==> src/rtl/arena_scanner_pkg.sv <==
// Shared definitions for the arena scanner: FSM encodings, coordinate width, beat layout.
package arena_scanner_pkg;
  localparam int COORD_W = 8;

  localparam logic [1:0] SCAN_IDLE  = 2'd0;
  localparam logic [1:0] SCAN_SCAN  = 2'd1;
  localparam logic [1:0] SCAN_DRAIN = 2'd2;

  typedef struct packed {
    logic data;
    logic eol;
    logic eof;
  } beat_t;

  localparam int BEAT_W = $bits(beat_t);
endpackage

==> src/rtl/scan_skid_buf.sv <==
// Two-entry register FIFO; the head entry only changes on a pop or when empty,
// so the output stays stable while the consumer stalls.
module scan_skid_buf #(
  parameter int WIDTH = 3
) (
  input  logic             clk,
  input  logic             reset,
  input  logic             push,
  input  logic [WIDTH-1:0] push_data,
  input  logic             pop,
  output logic [WIDTH-1:0] head,
  output logic             valid,
  output logic [1:0]       count
);
  logic [WIDTH-1:0] tail;

  assign valid = count != 2'd0;

  always_ff @(posedge clk or negedge reset) begin
    if (!reset) begin
      head  <= '0;
      tail  <= '0;
      count <= 2'd0;
    end else begin
      case ({push, pop && valid})
        2'b10: begin
          if (count == 2'd0) head <= push_data;
          else               tail <= push_data;
          count <= count + 2'd1;
        end
        2'b01: begin
          head  <= tail;
          count <= count - 2'd1;
        end
        2'b11: begin
          // count stays put; the new beat lands behind whatever remains
          if (count == 2'd1) head <= push_data;
          else begin
            head <= tail;
            tail <= push_data;
          end
        end
        default: ;
      endcase
    end
  end
endmodule

==> src/rtl/arena_scanner.sv <==
// Row-major arena scanner streaming one cell per beat with eol/eof tags.
// Optional ARENA_SCANNER_ALIVE_COUNT_EN adds a per-frame count of live cells.
module arena_scanner
  import arena_scanner_pkg::*;
#(
  parameter int ARENA_WIDTH  = 10,
  parameter int ARENA_HEIGHT = 10
) (
  input  logic               clk,
  input  logic               reset,
  input  logic               start,
  output logic               ready,
  output logic [COORD_W-1:0] arena_rd_column,
  output logic [COORD_W-1:0] arena_rd_row,
  input  logic               arena_rd_data,
  output logic               pix_data,
  output logic               pix_valid,
  input  logic               pix_ready,
  output logic               pix_eol,
  output logic               pix_eof
`ifdef ARENA_SCANNER_ALIVE_COUNT_EN
  ,
  output logic [15:0]        alive_count,
  output logic               alive_count_valid
`endif
);
  localparam logic [COORD_W-1:0] LAST_COL = COORD_W'(ARENA_WIDTH - 1);
  localparam logic [COORD_W-1:0] LAST_ROW = COORD_W'(ARENA_HEIGHT - 1);

  logic [1:0] state;
  logic       rd_pend, rd_eol, rd_eof;
  logic [1:0] buf_count, occ;
  logic       issue, pop, at_last_col, at_last_row;
  beat_t      push_beat, head;

  assign ready       = state == SCAN_IDLE;
  assign pop         = pix_valid && pix_ready;
  assign at_last_col = arena_rd_column == LAST_COL;
  assign at_last_row = arena_rd_row == LAST_ROW;

  // A slot must be free for the read issued now, counting the one already in
  // flight and any beat leaving this cycle.
  assign occ   = buf_count + {1'b0, rd_pend};
  assign issue = (state == SCAN_SCAN) && ((occ <= 2'd1) || (occ == 2'd2 && pop));

  assign push_beat = '{data: arena_rd_data, eol: rd_eol, eof: rd_eof};

  scan_skid_buf #(.WIDTH(BEAT_W)) u_buf (
    .clk       (clk),
    .reset     (reset),
    .push      (rd_pend),
    .push_data (push_beat),
    .pop       (pop),
    .head      (head),
    .valid     (pix_valid),
    .count     (buf_count)
  );

  assign pix_data = head.data;
  assign pix_eol  = head.eol;
  assign pix_eof  = head.eof;

  always_ff @(posedge clk or negedge reset) begin
    if (!reset) begin
      state           <= SCAN_IDLE;
      arena_rd_column <= '0;
      arena_rd_row    <= '0;
      rd_pend         <= 1'b0;
      rd_eol          <= 1'b0;
      rd_eof          <= 1'b0;
    end else begin
      rd_pend <= issue;
      if (issue) begin
        rd_eol <= at_last_col;
        rd_eof <= at_last_col && at_last_row;
      end
      case (state)
        SCAN_IDLE: if (start) begin
          state           <= SCAN_SCAN;
          arena_rd_column <= '0;
          arena_rd_row    <= '0;
        end
        SCAN_SCAN: if (issue) begin
          if (at_last_col && at_last_row) state <= SCAN_DRAIN;
          else if (at_last_col) begin
            arena_rd_column <= '0;
            arena_rd_row    <= arena_rd_row + 1'b1;
          end else begin
            arena_rd_column <= arena_rd_column + 1'b1;
          end
        end
        SCAN_DRAIN: if (pop && pix_eof) state <= SCAN_IDLE;
        default: state <= SCAN_IDLE;
      endcase
    end
  end

`ifdef ARENA_SCANNER_ALIVE_COUNT_EN
  always_ff @(posedge clk or negedge reset) begin
    if (!reset) begin
      alive_count       <= '0;
      alive_count_valid <= 1'b0;
    end else begin
      alive_count_valid <= pop && pix_eof;
      if (ready && start)        alive_count <= '0;
      else if (pop && pix_data)  alive_count <= alive_count + 16'd1;
    end
  end
`endif
endmodule
==> config.mk <==
export PLATFORM = asap7
export DESIGN_NAME = arena_scanner
export DESIGN_NICKNAME = d
export VERILOG_FILES = /design/src/rtl/arena_scanner_pkg.sv /design/src/rtl/scan_skid_buf.sv /design/src/rtl/arena_scanner.sv
export SDC_FILE = /design/constraint.sdc
export NUM_CORES = 1
export LEC_CHECK = 0
export BUFFER_PORTS_ARGS = -buffer_cell BUFx4_ASAP7_75t_R
export CORE_MARGIN = 1
export CORE_UTILIZATION = 60
export CORNER = TC
export CTS_BUF_LIST = BUFx4_ASAP7_75t_R
export DETAILED_ROUTE_END_ITERATION = 12
export PLACE_DENSITY_LB_ADDON = 0.25
export SLEW_MARGIN = 20
export SYNTH_ARGS = -nofsm -noshare
export SYNTH_HDL_FRONTEND = slang
export SYNTH_SLANG_ARGS = --single-unit
==> constraint.sdc <==
# times in ps, capacitances in fF
create_clock -name clk -period 380 [get_ports clk]
set_input_delay 57 -clock clk [delete_from_list [all_inputs] [get_ports clk]]
set_output_delay 57 -clock clk [all_outputs]
set_load 3 [all_outputs]
Yosys cells after proc, flatten, opt, wreduce, memory -nomap -nowiden
Index checks and enable logic that the tools add are counted.
{"block": "word_totals", "register_bits": 29, "in_bits": 5, "output_inout_bits": 21, "wordCells": 73}
{"block": "classes", "n_addsub": 5, "order_cmp": 1, "n_eq_ne": 18, "n_mux": 21, "n_reduce_logical": 19}
{"op": "8-bit 2-to-1 mux", "count": 7}
{"op": "8-bit one-hot mux with 2 select lines", "count": 2}
{"op": "8-bit by 1-bit adder with 8-bit output, second input constant", "count": 2}
{"op": "8-bit by 4-bit == test with 1-bit output, second input constant", "count": 2}
{"op": "2-bit inequality test, second input constant", "count": 7}
{"op": "3-bit 2-to-1 mux", "count": 4}
{"op": "3-bit one-hot mux with 3 select lines", "count": 1}
{"op": "2-bit == test, second input constant", "count": 4}
{"op": "2-bit 2-to-1 mux", "count": 4}
{"op": "4-bit AND reduction", "count": 2}
{"op": "2-bit nonzero test", "count": 4}
{"op": "2-bit by 1-bit == test with 1-bit output, second input constant", "count": 3}
{"op": "1-bit logical AND", "count": 6}
{"op": "2-bit one-hot mux with 3 select lines", "count": 1}
{"op": "3-bit one-hot mux with 2 select lines", "count": 1}
{"op": "5-bit AND reduction", "count": 1}
{"op": "2-bit logical NOT", "count": 2}
{"op": "2-bit by 1-bit inequality test with 1-bit output, second input constant", "count": 2}
{"op": "2-bit one-hot mux with 2 select lines", "count": 1}
{"op": "3-bit AND reduction", "count": 1}
{"op": "3-bit nonzero test", "count": 1}
{"op": "2-bit by 1-bit adder with 2-bit output", "count": 1}
{"op": "2-bit by 1-bit adder with 2-bit output, second input constant", "count": 1}
{"op": "2-bit by 1-bit <= comparator with 1-bit output, second input constant", "count": 1}
{"op": "3 further kinds", "count": 3}

Longest topological paths before layout
Gate-level depths: netlist (run 1).
{"block": "depth", "ltp_word": 7, "depth_mapped": 8, "ltp_nobuf": 6}

By module
From an unflattened synthesis (run 1), not the netlist that was laid out.
{"block": "unflattened", "cells_unflattened": 216, "hier_area_um2": 27.935}
{"mod": "arena_scanner", "instances": 1, "cells_each": 158, "area_per_inst_um2": 20.427, "seq_area_each_um2": 7.961}
{"mod": "scan_skid_buf", "instances": 1, "cells_each": 58, "area_per_inst_um2": 7.509, "seq_area_each_um2": 3.033}

Least setup slack after synthesis (run 1)
OpenSTA, ideal clock, no wires.
{"block": "synth_timing", "path_type": "register -> register", "start": "reg u_buf.count[0]", "end": "reg arena_rd_column[1]", "setup_ps": 26.3, "arrival_time_ps": 265.1, "required_time_ps": 353.7, "slack_ps": 88.6, "path_stages_with_launch": 9, "path_buffers": 2, "synth_period_minus_slack_ps": 291.4, "cell_sequence": "DFFASRHQNx1 > BUFx3 > OR2x2 > OR3x1 > AND3x2 > OR2x2 > BUFx4f > OA211x2 > AOI21x1"}
{"block": "synth_between", "elab_chain_len": 7, "word_cells_on_any_way": 10, "cone_classes": "add/sub: 1; order compare: 1; eq/ne: 2; reduce/logical: 6"}
{"element": "start, declared", "line": "scan_skid_buf.sv:13", "text": "output logic [1:0] count"}
{"element": "start signal, assigned", "line": "scan_skid_buf.sv:29", "text": "count <= count + 2'd1;"}
{"element": "start signal, assigned", "line": "scan_skid_buf.sv:33", "text": "count <= count - 2'd1;"}
{"element": "2-bit by 1-bit adder with 2-bit output / 2-bit nonzero test (equally long branches)", "line": "arena_scanner.sv:43, scan_skid_buf.sv:17"}
{"element": "2-bit == test / 1-bit logical AND (equally long branches)", "line": "arena_scanner.sv:44, arena_scanner.sv:37"}
{"element": "1-bit logical AND", "line": "arena_scanner.sv:44", "text": "assign issue = (state == SCAN_SCAN) && ((occ <= 2'd1) || (occ == 2'd2 && pop));"}
{"element": "1-bit logical OR (*)", "line": "arena_scanner.sv:44"}
{"element": "1-bit logical AND (*)", "line": "arena_scanner.sv:44"}
{"element": "2-bit inequality test (no source line) (*)"}
{"element": "4-bit AND reduction (no source line) (*)"}
{"element": "end signal, assigned", "line": "arena_scanner.sv:89", "text": "arena_rd_column <= arena_rd_column + 1'b1;"}
{"element": "end, declared", "line": "arena_scanner.sv:13", "text": "output logic [COORD_W-1:0] arena_rd_column,"}
Every way passes the cells marked *; elsewhere a longest branch is shown, timed or not.
A chain may end at the register's enable or synchronous reset.

Final worst setup path (run 1)
{"block": "layout_timing", "start": "reg u_buf.count[0]", "end": "reg arena_rd_column[3]"}
The elaborated chain is that of the path after synthesis.

==> results of run 1 <==
## metal layers
metal | share of wire (%) | GRT usage [%]
M2 | 38 | 19.2
M3 | 48 | 15.5
M4 | 11 | 2.80
M5 | 3.1 | 3.39
M6 | 0 | 0
M7 | 0 | 0
## Yosys cell counts
master	number
NAND3x1	1
AO21x1	12
AND3x1	15
DFFASRHQNx1	29
OA22x2	2
AO221x1	4
AND5x1	3
OR3x1	10
OAI21x1	2
AND2x4	1
OA211x2	10
AO31x2	2
OR4x1	4
OR5x1	1
BUFx2	2
INVx2	2
OR2x2	4
AND4x1	8
NAND2x1	15
NOR2x1	11
TIEHIx1	1
XNOR2x2	1
AOI21x1	5
OA21x2	5
AND3x2	1
AO32x1	1
AND2x2	9
BUFx4f	2
BUFx3	5
INVx1	30
## critical path: cells and delay by family (launching register included)
family	cells	cell delay, ps
flip-flops	1	82
AO/OA/AOI/OAI	1	16
AND/OR/NAND/NOR	5	205
## cells by family (layout without fill, tap and decap cells)
| group | after synthesis | count (layout) | synth area share, % |
|---|---|---|---|
| AND/OR/NAND/NOR | 83 | 83 | 29.4 |
| AO/OA/AOI/OAI | 43 | 43 | 19.1 |
| flip-flops | 29 | 29 | 42.1 |
| buffers and inverters | 41 | 65 | 8.59 |
| XOR/XNOR | 1 | 1 | 0.613 |
| other | 1 | 29 | 0.167 |
## cell usage in the layout (no fill, tap or decap), types with 2 or more instances in the layout
master	count
AO31x2	2
AO221x1	4
OA211x2	10
OR3x1	10
OAI21x1	2
AND4x1	8
BUFx4	31
NAND2x1	15
OR4x1	4
NOR2x1	11
TIEHIx1	29
INVx2	3
AND5x1	3
AOI21x1	5
OA22x2	2
AND3x1	15
DFFASRHQNx1	29
INVx1	30
AO21x1	12
OR2x2	4
OA21x2	5
AND2x2	9
## through the flow
step / total power, mW / instance area (um^2)
2_1_floorplan: 0.372 / 27.4
3_5_place_dp: 0.419 / 30.6
3_3_place_gp: 0.417 / 30.6
5_1_grt: 0.495 / 31.3
4_1_cts: 0.478 / 31.3
6_report: 0.477 / 31.3
## where the power goes
group          switching (mW)  total [mW]  internal [mW]  leakage (nW)
logic                   0.131       0.252          0.121          17.5
registers              0.0412       0.167          0.126          4.75
clock network          0.0298      0.0588         0.0290         0.767
total                   0.202       0.477          0.276          23.1
## final timing paths
kind / from / to / slack, ps
worst max register to register: u_buf.count[0] / arena_rd_column[3] / 56
worst min register to register: u_buf.head[2] / u_buf.head[2] / 58
worst min-delay path: reset / arena_rd_row[4] / 10
worst max-delay path: u_buf.count[0] / arena_rd_column[3] / 56
max in group asynchronous: reset / u_buf.tail[2] / 344
min in group clk: arena_rd_data / u_buf.tail[2] / 34
## flip-flops by register name, summed over array words and instances (netlist names)
signal           count
rd_eof               1
u_buf.tail           3
u_buf.count          2
arena_rd_column      8
state                2
arena_rd_row         8
rd_pend              1
u_buf.head           3
rd_eol               1
## area by class of cell
cell class | instances | area share (%)
multi-input cells | 127 | 41.1
flip-flops and latches | 29 | 35.2
repair buffers | 26 | 8.44
inverters | 32 | 4.57
well taps | 48 | 4.48
tie cells | 29 | 4.06
clock buffers | 6 | 1.96
clock inverters | 1 | 0.187
==> impl_metrics.env, run 1 <==
export IMPL_status="completed"
export IMPL_clock_skew_ps=3.29
export IMPL_worst_slack_ps=56.4
export IMPL_dr_wl_m3_um=235
export IMPL_cp_required_ps=416
export IMPL_hold_buffers=0
export IMPL_timing_final_crit_share_pct=85.2
export IMPL_first_global_vias=1751
export IMPL_num_rows=24
export IMPL_synthTopCellsByArea="DFFASRHQNx1 42%, AND3x1 5.0%, INVx1 5.0%, NAND2x1 5.0%, OA211x2 4.5%"
export IMPL_cp_slowest_stage_delay_ps=82
export IMPL_routed_wl_um=487
export IMPL_fin_nets=255
export IMPL_insertedDiodeCount=0
export IMPL_rsz0062_at_grt="no"
export IMPL_area_growth_pct=19.6
export IMPL_yosysWarnings=1
export IMPL_ys_types=30
export IMPL_final_fill_count=231
export IMPL_grt_pass1_wl_um=787
export IMPL_syn_inst=198
export IMPL_core_area_um2=42.3
export IMPL_final_cells=298
export IMPL_tns_ps=0
export IMPL_avgSynthCellArea_um2=0.132
export IMPL_cts_sinks=29
export IMPL_path_cells="OR2x2 -> OR3x1 -> AND3x2 -> NOR2x1 -> OR5x1 -> AOI21x1"
export IMPL_cts_setup_buffers=0
export IMPL_min_path_type="input port to async pin"
export IMPL_p_per_area_mw_per_mm2=15300
export IMPL_initial_utilization_pct=61.7
export IMPL_rr_worst_depth=6
export IMPL_start_kind="register"
export IMPL_ant_nets=0
export IMPL_dp_slack_ps=55.7
export IMPL_synth_area_um2=26.1
export IMPL_max_cap_violations=0
export IMPL_vias_per_cell=6.63
export IMPL_clockBufferDepth=2
export IMPL_seqCellArea_um2=11.0
export IMPL_synth_seq_cells=29
export IMPL_fin_util_pct=73.8
export IMPL_grt_remaining_overflow=0
export IMPL_num_io_pins=26
export IMPL_drive_gt1_share_pct=28.0
export IMPL_crit_type="register to register"
export IMPL_max_slew_margin_pct=74.0
export IMPL_synth_top_cell_by_area="DFFASRHQNx1"
export IMPL_cts_tree="done"
export IMPL_gp_congestion=0.512
export IMPL_maxSlewViolCount=0
export IMPL_dp_cells=291
export IMPL_via_count=1975
export IMPL_tightest_slew_ps=83.2
export IMPL_timing_hold_ws_ps=9.93
export IMPL_hold_viol=0
export IMPL_cts_root_buf="BUFx4"
export IMPL_end_kind="register"
export IMPL_cts_resized=0
export IMPL_dr_pass1_iters=4
export IMPL_fmax_mhz=3090
export IMPL_clkTransAtPathRegs_ps=19
export IMPL_grt_max_degree=30
export IMPL_ir_drop_mv=3.32
export IMPL_numCtsBuffers=5
export IMPL_route_m4_wl_um=52
export IMPL_dr_first_iter_drc_count=48
export IMPL_setup_viol=0
export IMPL_wl_m2_um=183
export IMPL_port_buffers=25
export IMPL_die_h_um=8.60
export IMPL_die_area_um2=74.0
export IMPL_worstPathArrival_ps=360
export IMPL_crit_slowest_cell="DFFASRHQNx1"
export IMPL_htreeDepth=2
export IMPL_routedWlPerCell_um=1.63
export IMPL_synth_top_area_share_pct=42.1
export IMPL_dp_hpwl_um=365
export IMPL_fp_dieW_um=8.60
export IMPL_multi_input_area_um2=12.9
export IMPL_ys_seq_area_share_pct=42.1
export IMPL_p_leak_nw=23.1
export IMPL_cp_max_fo=17
export IMPL_insertion_delay_ps=54
export IMPL_finalCriticalPeriod_ps=324
export IMPL_track_usage_pct=8.33
export IMPL_drc=0
Note: power is estimated with default switching activity, not from simulation.
==> run 2, diff against run 1 <==
--- a/config.mk
+++ b/config.mk
@@ -15,4 +15,6 @@
 export SLEW_MARGIN = 20
 export SYNTH_ARGS = -nofsm -noshare
 export SYNTH_HDL_FRONTEND = slang
+export SYNTH_HIERARCHICAL = 1
+export SYNTH_MINIMUM_KEEP_SIZE = 0
 export SYNTH_SLANG_ARGS = --single-unit
==> run 2 against run 1 <==
  * Global-route usage is 0.43 points higher
  * Utilization is 1.4 points higher
  * First-iteration DRC count is 88% higher
  * Non-clock buffer count is 3 higher
  * Clock skew is 0.35 ps lower
  * Final cell count is 6.4% higher
  * Via count is 7.1% higher
  * Routed wire length is 6.4% higher
  * Clock power is 1% lower
  * Critical path type unchanged
  * Critical endpoint is now arena_rd_row[7]
  * Largest cell class unchanged
  * Largest power group is now registers
==> impl_metrics.env, run 2 <==
export IMPL_ir_drop_mv=1.12
export IMPL_critPathTopFamily="simple AND/OR/NAND/NOR gates"
export IMPL_synth_area_um2=27.9
export IMPL_worstPathArrival_ps=361
export IMPL_cts_setup_buffers=0
export IMPL_route_m4_wl_um=53
export IMPL_vias_per_cell=6.68
export IMPL_routed_wl_um=518
export IMPL_insertedDiodeCount=0
export IMPL_num_io_pins=26
export IMPL_dr_wl_m3_um=263
export IMPL_drive_gt1_share_pct=27.5
export IMPL_cts_sinks=29
export IMPL_grt_pass1_wl_um=872
export IMPL_reg_top3="arena_rd_column x8, arena_rd_row x8"
export IMPL_grt_remaining_overflow=0
export IMPL_hold_buffers=0
export IMPL_maxSlewViolCount=0
export IMPL_ys_seq_area_share_pct=39.4
export IMPL_crit_slowest_cell="DFFASRHQNx1"
export IMPL_via_count=2116
export IMPL_wl_m2_um=188
export IMPL_grt_max_degree=30
export IMPL_clkTransAtPathRegs_ps=20
export IMPL_setup_viol=0
export IMPL_crit_type="register to register"
export IMPL_yosysWarnings=33
export IMPL_fmax_mhz=3070
export IMPL_routedWlPerCell_um=1.63
export IMPL_cp_required_ps=415
export IMPL_syn_inst=216
export IMPL_die_area_um2=77.8
export IMPL_num_rows=24
export IMPL_path_cells="NAND2x2 -> AND2x4 -> AND3x1 -> OAI21x1 -> OR4x1 -> OR3x1 -> OAI21x1"
export IMPL_yosys_area_share_simple_pct=26.1
export IMPL_dp_hpwl_um=401
export IMPL_dr_pass1_iters=6
export IMPL_clock_skew_ps=2.94
export IMPL_p_leak_nw=31.6
export IMPL_synth_seq_cells=29
export IMPL_fp_dieW_um=8.82
export IMPL_final_cell_mix="30 x BUFx4, 29 x INVx1, 29 x DFFASRHQNx1, 29 x TIEHIx1, 27 x AO21x1"
export IMPL_hold_viol=0
export IMPL_layout_commonest_cell="BUFx4"
export IMPL_timing_hold_ws_ps=10.5
export IMPL_htreeDepth=2
export IMPL_ys_types=33
export IMPL_cp_slowest_stage_delay_ps=75
export IMPL_synth_comb_area_leader="simple AND/OR/NAND/NOR gates"
export IMPL_cpMostUsedCell="OAI21x1"
export IMPL_max_cap_violations=0
export IMPL_status="completed"
export IMPL_tightest_slew_ps=98.2
export IMPL_end_kind="register"
export IMPL_core_area_um2=43.7
export IMPL_synth_compound_area_share_pct=23.6
export IMPL_crit_buf_inv=0
export IMPL_synth_ff_type="DFFASRHQNx1"
export IMPL_max_slew_margin_pct=69.3
export IMPL_drc=0
export IMPL_synthXorXnorAreaFrac_pct=0.574
export IMPL_cts_tree="done"
export IMPL_cts_resized=0
export IMPL_cts_root_buf="BUFx4"
export IMPL_rsz0062_at_grt="no"
export IMPL_track_usage_pct=8.76
export IMPL_insertion_delay_ps=54
export IMPL_synth_top_area_share_pct=39.4
export IMPL_tns_ps=0
export IMPL_dp_cells=309
export IMPL_clockBufferDepth=2
export IMPL_die_h_um=8.82
export IMPL_gp_congestion=0.504
export IMPL_start_kind="register"
export IMPL_timing_final_crit_share_pct=85.6
export IMPL_numCtsBuffers=5
export IMPL_finalCriticalPeriod_ps=325
export IMPL_ys_top_cells_by_count="29 x DFFASRHQNx1, 29 x INVx1, 27 x AO21x1, 12 x OAI21x1, 12 x OR3x1"
export IMPL_async_flop_share_pct=100
export IMPL_dr_first_iter_drc_count=90
export IMPL_cp_max_fo=14
export IMPL_area_growth_pct=17.8
export IMPL_p_per_area_mw_per_mm2=3850
export IMPL_port_buffers=25
export IMPL_synthTopCellsByArea="DFFASRHQNx1 39%, AO21x1 8.5%, OAI21x1 5.0%, INVx1 4.5%, OR3x1 3.8%"
export IMPL_ant_nets=0
export IMPL_first_global_vias=1986
export IMPL_final_cells=317
export IMPL_synth_top_cell_by_area="DFFASRHQNx1"
export IMPL_min_path_type="input port to async pin"
export IMPL_initial_utilization_pct=63.9
export IMPL_avgSynthCellArea_um2=0.129
export IMPL_fin_nets=273
export IMPL_synthAdderAreaFrac_pct=0
## run 2: metal layers
layer / global-route usage [%] / share of wire [%] / vias to the layer above
M3: 17.5 / 51 / 119
M2: 19.8 / 36 / 1161
M5: 2.34 / 2.5 / 0
M1: - / - / 815
M7: 0 / 0 / -
M4: 2.98 / 10 / 21
M6: 0 / 0 / 0
## run 2: cell type report
cell class | instances | area [um^2]
fill | 231 | 10.8
clock inverter | 3 | 0.175
timing repair buffer | 29 | 2.90
clock buffer | 5 | 0.510
sequential | 29 | 11.0
tap | 48 | 1.40
multi-input combinational | 140 | 14.0
inverter | 34 | 1.62
tie | 29 | 1.27
## run 2: worst paths after layout
check,startpoint,endpoint,slack (ps),cells after the start
worst max-delay path,u_buf/count[0],arena_rd_row[7],55,7
worst min-delay path,reset,arena_rd_row[0],10,1
worst max register to register,u_buf/count[0],arena_rd_row[7],55,7
worst min register to register,arena_rd_row[7],arena_rd_row[7],62,1
max in group asynchronous,reset,arena_rd_column[5],346,1
min in group clk,arena_rd_data,u_buf/tail[2],32,2
## run 2: through the flow
| step | power [mW] | cell area [um^2] | utilization, % | setup slack [ps] |
|---|---|---|---|---|
| after floorplan | 0.0674 | 29.1 | - | 53.2 |
| after detailed placement | 0.0705 | 32.2 | 73.7 | 53.6 |
| after global routing | 0.131 | 32.9 | 75.2 | 37.8 |
| after CTS | 0.127 | 32.9 | 75.2 | 55.6 |
| after global placement | 0.0705 | 32.2 | 73.7 | 60.2 |
| final | 0.127 | 32.9 | 75.2 | 54.6 |
## run 2: where the power goes
| group | leakage (nW) | internal, mW | switching, mW | total (mW) |
|---|---|---|---|---|
| Sequential | 5.07 | 0.0630 | 0 | 0.0630 |
| Clock | 0.750 | 0.0257 | 0.0324 | 0.0581 |
| Combinational | 25.8 | 0.00112 | 0.00454 | 0.00568 |
| Total | 31.6 | 0.0898 | 0.0369 | 0.127 |
## run 2: logic make-up after synthesis
| logic type | count (synthesis) |
|---|---|
| simple gates | 76 |
| compound gates | 63 |
| buf+inv | 45 |
| flops | 29 |
| other cells | 2 |
| xor+xnor | 1 |
==> run 3, diff against run 2 <==
--- a/config.mk
+++ b/config.mk
@@ -11,7 +11,7 @@
 export CORNER = TC
 export CTS_BUF_LIST = BUFx4_ASAP7_75t_R
 export DETAILED_ROUTE_END_ITERATION = 12
-export PLACE_DENSITY_LB_ADDON = 0.25
+export PLACE_DENSITY = 0.83
 export SLEW_MARGIN = 20
 export SYNTH_ARGS = -nofsm -noshare
 export SYNTH_HDL_FRONTEND = slang
==> run 3 against run 2 <==
  * Sequential power barely moved
  * Sequential share of layout area fell by 0.13 points
  * Register-to-register slack got worse by 6 ps
==> impl_metrics.env, run 3 (same netlist as run 2, synthesis figures left out) <==
export IMPL_tns_ps=0
export IMPL_critPathTopFamily="compound AO/OA/AOI/OAI gates"
export IMPL_cts_tree="done"
export IMPL_hold_viol=0
export IMPL_grt_pass1_wl_um=811
export IMPL_insertion_delay_ps=53
export IMPL_final_cell_mix="33 x BUFx4, 29 x INVx1, 29 x DFFASRHQNx1, 29 x TIEHIx1, 27 x AO21x1"
export IMPL_cp_depth=8
export IMPL_path_cells="BUFx3 -> INVx1 -> INVx1 -> OR4x1 -> OA211x2 -> OA21x2 -> AO32x1 -> NOR3x2"
export IMPL_dr_pass1_iters=3
export IMPL_rsz0062_at_grt="no"
export IMPL_routedWlPerCell_um=1.53
export IMPL_gp_congestion=0.515
export IMPL_cts_setup_buffers=0
export IMPL_reg2reg_to="arena_rd_column[1]"
export IMPL_worstPathArrival_ps=365
export IMPL_die_h_um=8.82
export IMPL_reg_top3="arena_rd_column x8, arena_rd_row x8"
export IMPL_rr_worst_depth=8
export IMPL_max_cap_violations=0
export IMPL_num_io_pins=26
export IMPL_cp_slowest_stage_delay_ps=71
export IMPL_ir_drop_mv=1.33
export IMPL_first_global_vias=1856
export IMPL_crit_buf_inv=3
export IMPL_area_growth_pct=18.3
export IMPL_min_path_type="input port to async pin"
export IMPL_clkTransAtPathRegs_ps=19
export IMPL_crit_type="register to register"
export IMPL_dp_hpwl_um=379
export IMPL_vias_per_cell=6.71
export IMPL_tightest_slew_ps=97.7
export IMPL_initial_utilization_pct=63.9
export IMPL_finalCriticalPeriod_ps=331
export IMPL_layout_commonest_cell="BUFx4"
export IMPL_htreeDepth=2
export IMPL_critPathCapture="arena_rd_column[1]"
export IMPL_setup_viol=0
export IMPL_cpMostUsedCell="INVx1"
export IMPL_cts_sinks=29
export IMPL_dr_first_iter_drc_count=13
export IMPL_max_slew_margin_pct=69.5
export IMPL_rr_startpoint="u_buf/count[0]"
export IMPL_fmax_mhz=3020
export IMPL_via_count=2128
export IMPL_die_area_um2=77.8
export IMPL_fin_nets=273
export IMPL_hold_buffers=0
export IMPL_p_per_area_mw_per_mm2=4090
export IMPL_timing_final_crit_share_pct=87.2
export IMPL_final_cells=317
export IMPL_power_uw=135
export IMPL_start_kind="register"
export IMPL_rrSetupSlack_ps=49
export IMPL_core_area_um2=43.7
export IMPL_cts_root_buf="BUFx4"
export IMPL_num_rows=24
export IMPL_maxSlewViolCount=0
export IMPL_cp_required_ps=413
export IMPL_insertedDiodeCount=0
export IMPL_grt_remaining_overflow=0
export IMPL_grt_max_degree=30
export IMPL_track_usage_pct=8.02
export IMPL_clockBufferDepth=2
export IMPL_routed_wl_um=485
export IMPL_crit_slowest_cell="DFFASRHQNx1"
export IMPL_fp_dieW_um=8.82
export IMPL_cts_resized=0
export IMPL_final_fill_count=250
export IMPL_cp_max_fo=7
export IMPL_dp_cells=309
export IMPL_ant_nets=0
export IMPL_p_leak_nw=31.8
export IMPL_status="completed"
export IMPL_crit_start="u_buf/count[0]"
export IMPL_port_buffers=25
export IMPL_drive_gt1_share_pct=27.5
export IMPL_end_kind="register"
export IMPL_numCtsBuffers=5
export IMPL_drc=0
export IMPL_clock_skew_ps=3.24
-- run 3: worst reg2reg max path, stage by stage (launching register included) --
cell and delay (ps):
DFFASRHQNx1 71, BUFx3 33, INVx1 15, INVx1 15, OR4x1 43, OA211x2 53
OA21x2 28, AO32x1 40, NOR3x2 15
-- run 3: how the worst min path moves through the flow --
stage	start	slack, ps	to
global placement	arena_rd_row[7]	61	arena_rd_row[7]
detailed placement	arena_rd_row[7]	61	arena_rd_row[7]
finish	reset	13	arena_rd_row[1]
CTS	reset	13	u_buf/count[0]
floorplan	reset	36	arena_rd_column[0]
global route	reset	13	arena_rd_row[0]
-- run 3: where the power goes --
group	internal (mW)	switching (mW)
clock network	0.0375	0.0291
logic	0.00112	0.00448
registers	0.0631	0
total	0.102	0.0335
-- run 3: through the flow --
stage          cell area, um^2  util (%)  worst slack (ps)  hold WS [ps]
3_5_place_dp              32.2      73.7              45.5          61.5
4_1_cts                   33.0      75.5              48.8          13.3
3_3_place_gp              32.2      73.7              50.0          61.4
5_1_grt                   33.0      75.5              32.6          13.2
6_report                  33.0      75.5              48.7          12.9
2_1_floorplan             29.1         -              53.2          35.8
-- run 3: metal layers --
metal  track usage (%)  routed length [um]  up-vias
M7                   0                   0        -
M4                2.29                  43       21
M2                19.5                 190     1168
M3                15.2                 239      125
M6                   0                   0        0
M5                2.17                  12        0
M1                   -                   -      814
-- run 3: final cells by class --
cell class / count / area [um^2] / share of cell area (%)
Tap cell: 48 / 1.40 / 4.24
Multi-Input combinational cell: 140 / 14.0 / 42.5
Timing Repair Buffer: 29 / 2.90 / 8.78
Inverter: 34 / 1.62 / 4.90
Clock buffer: 8 / 0.816 / 2.47
Sequential cell: 29 / 11.0 / 33.3
Tie cell: 29 / 1.27 / 3.84
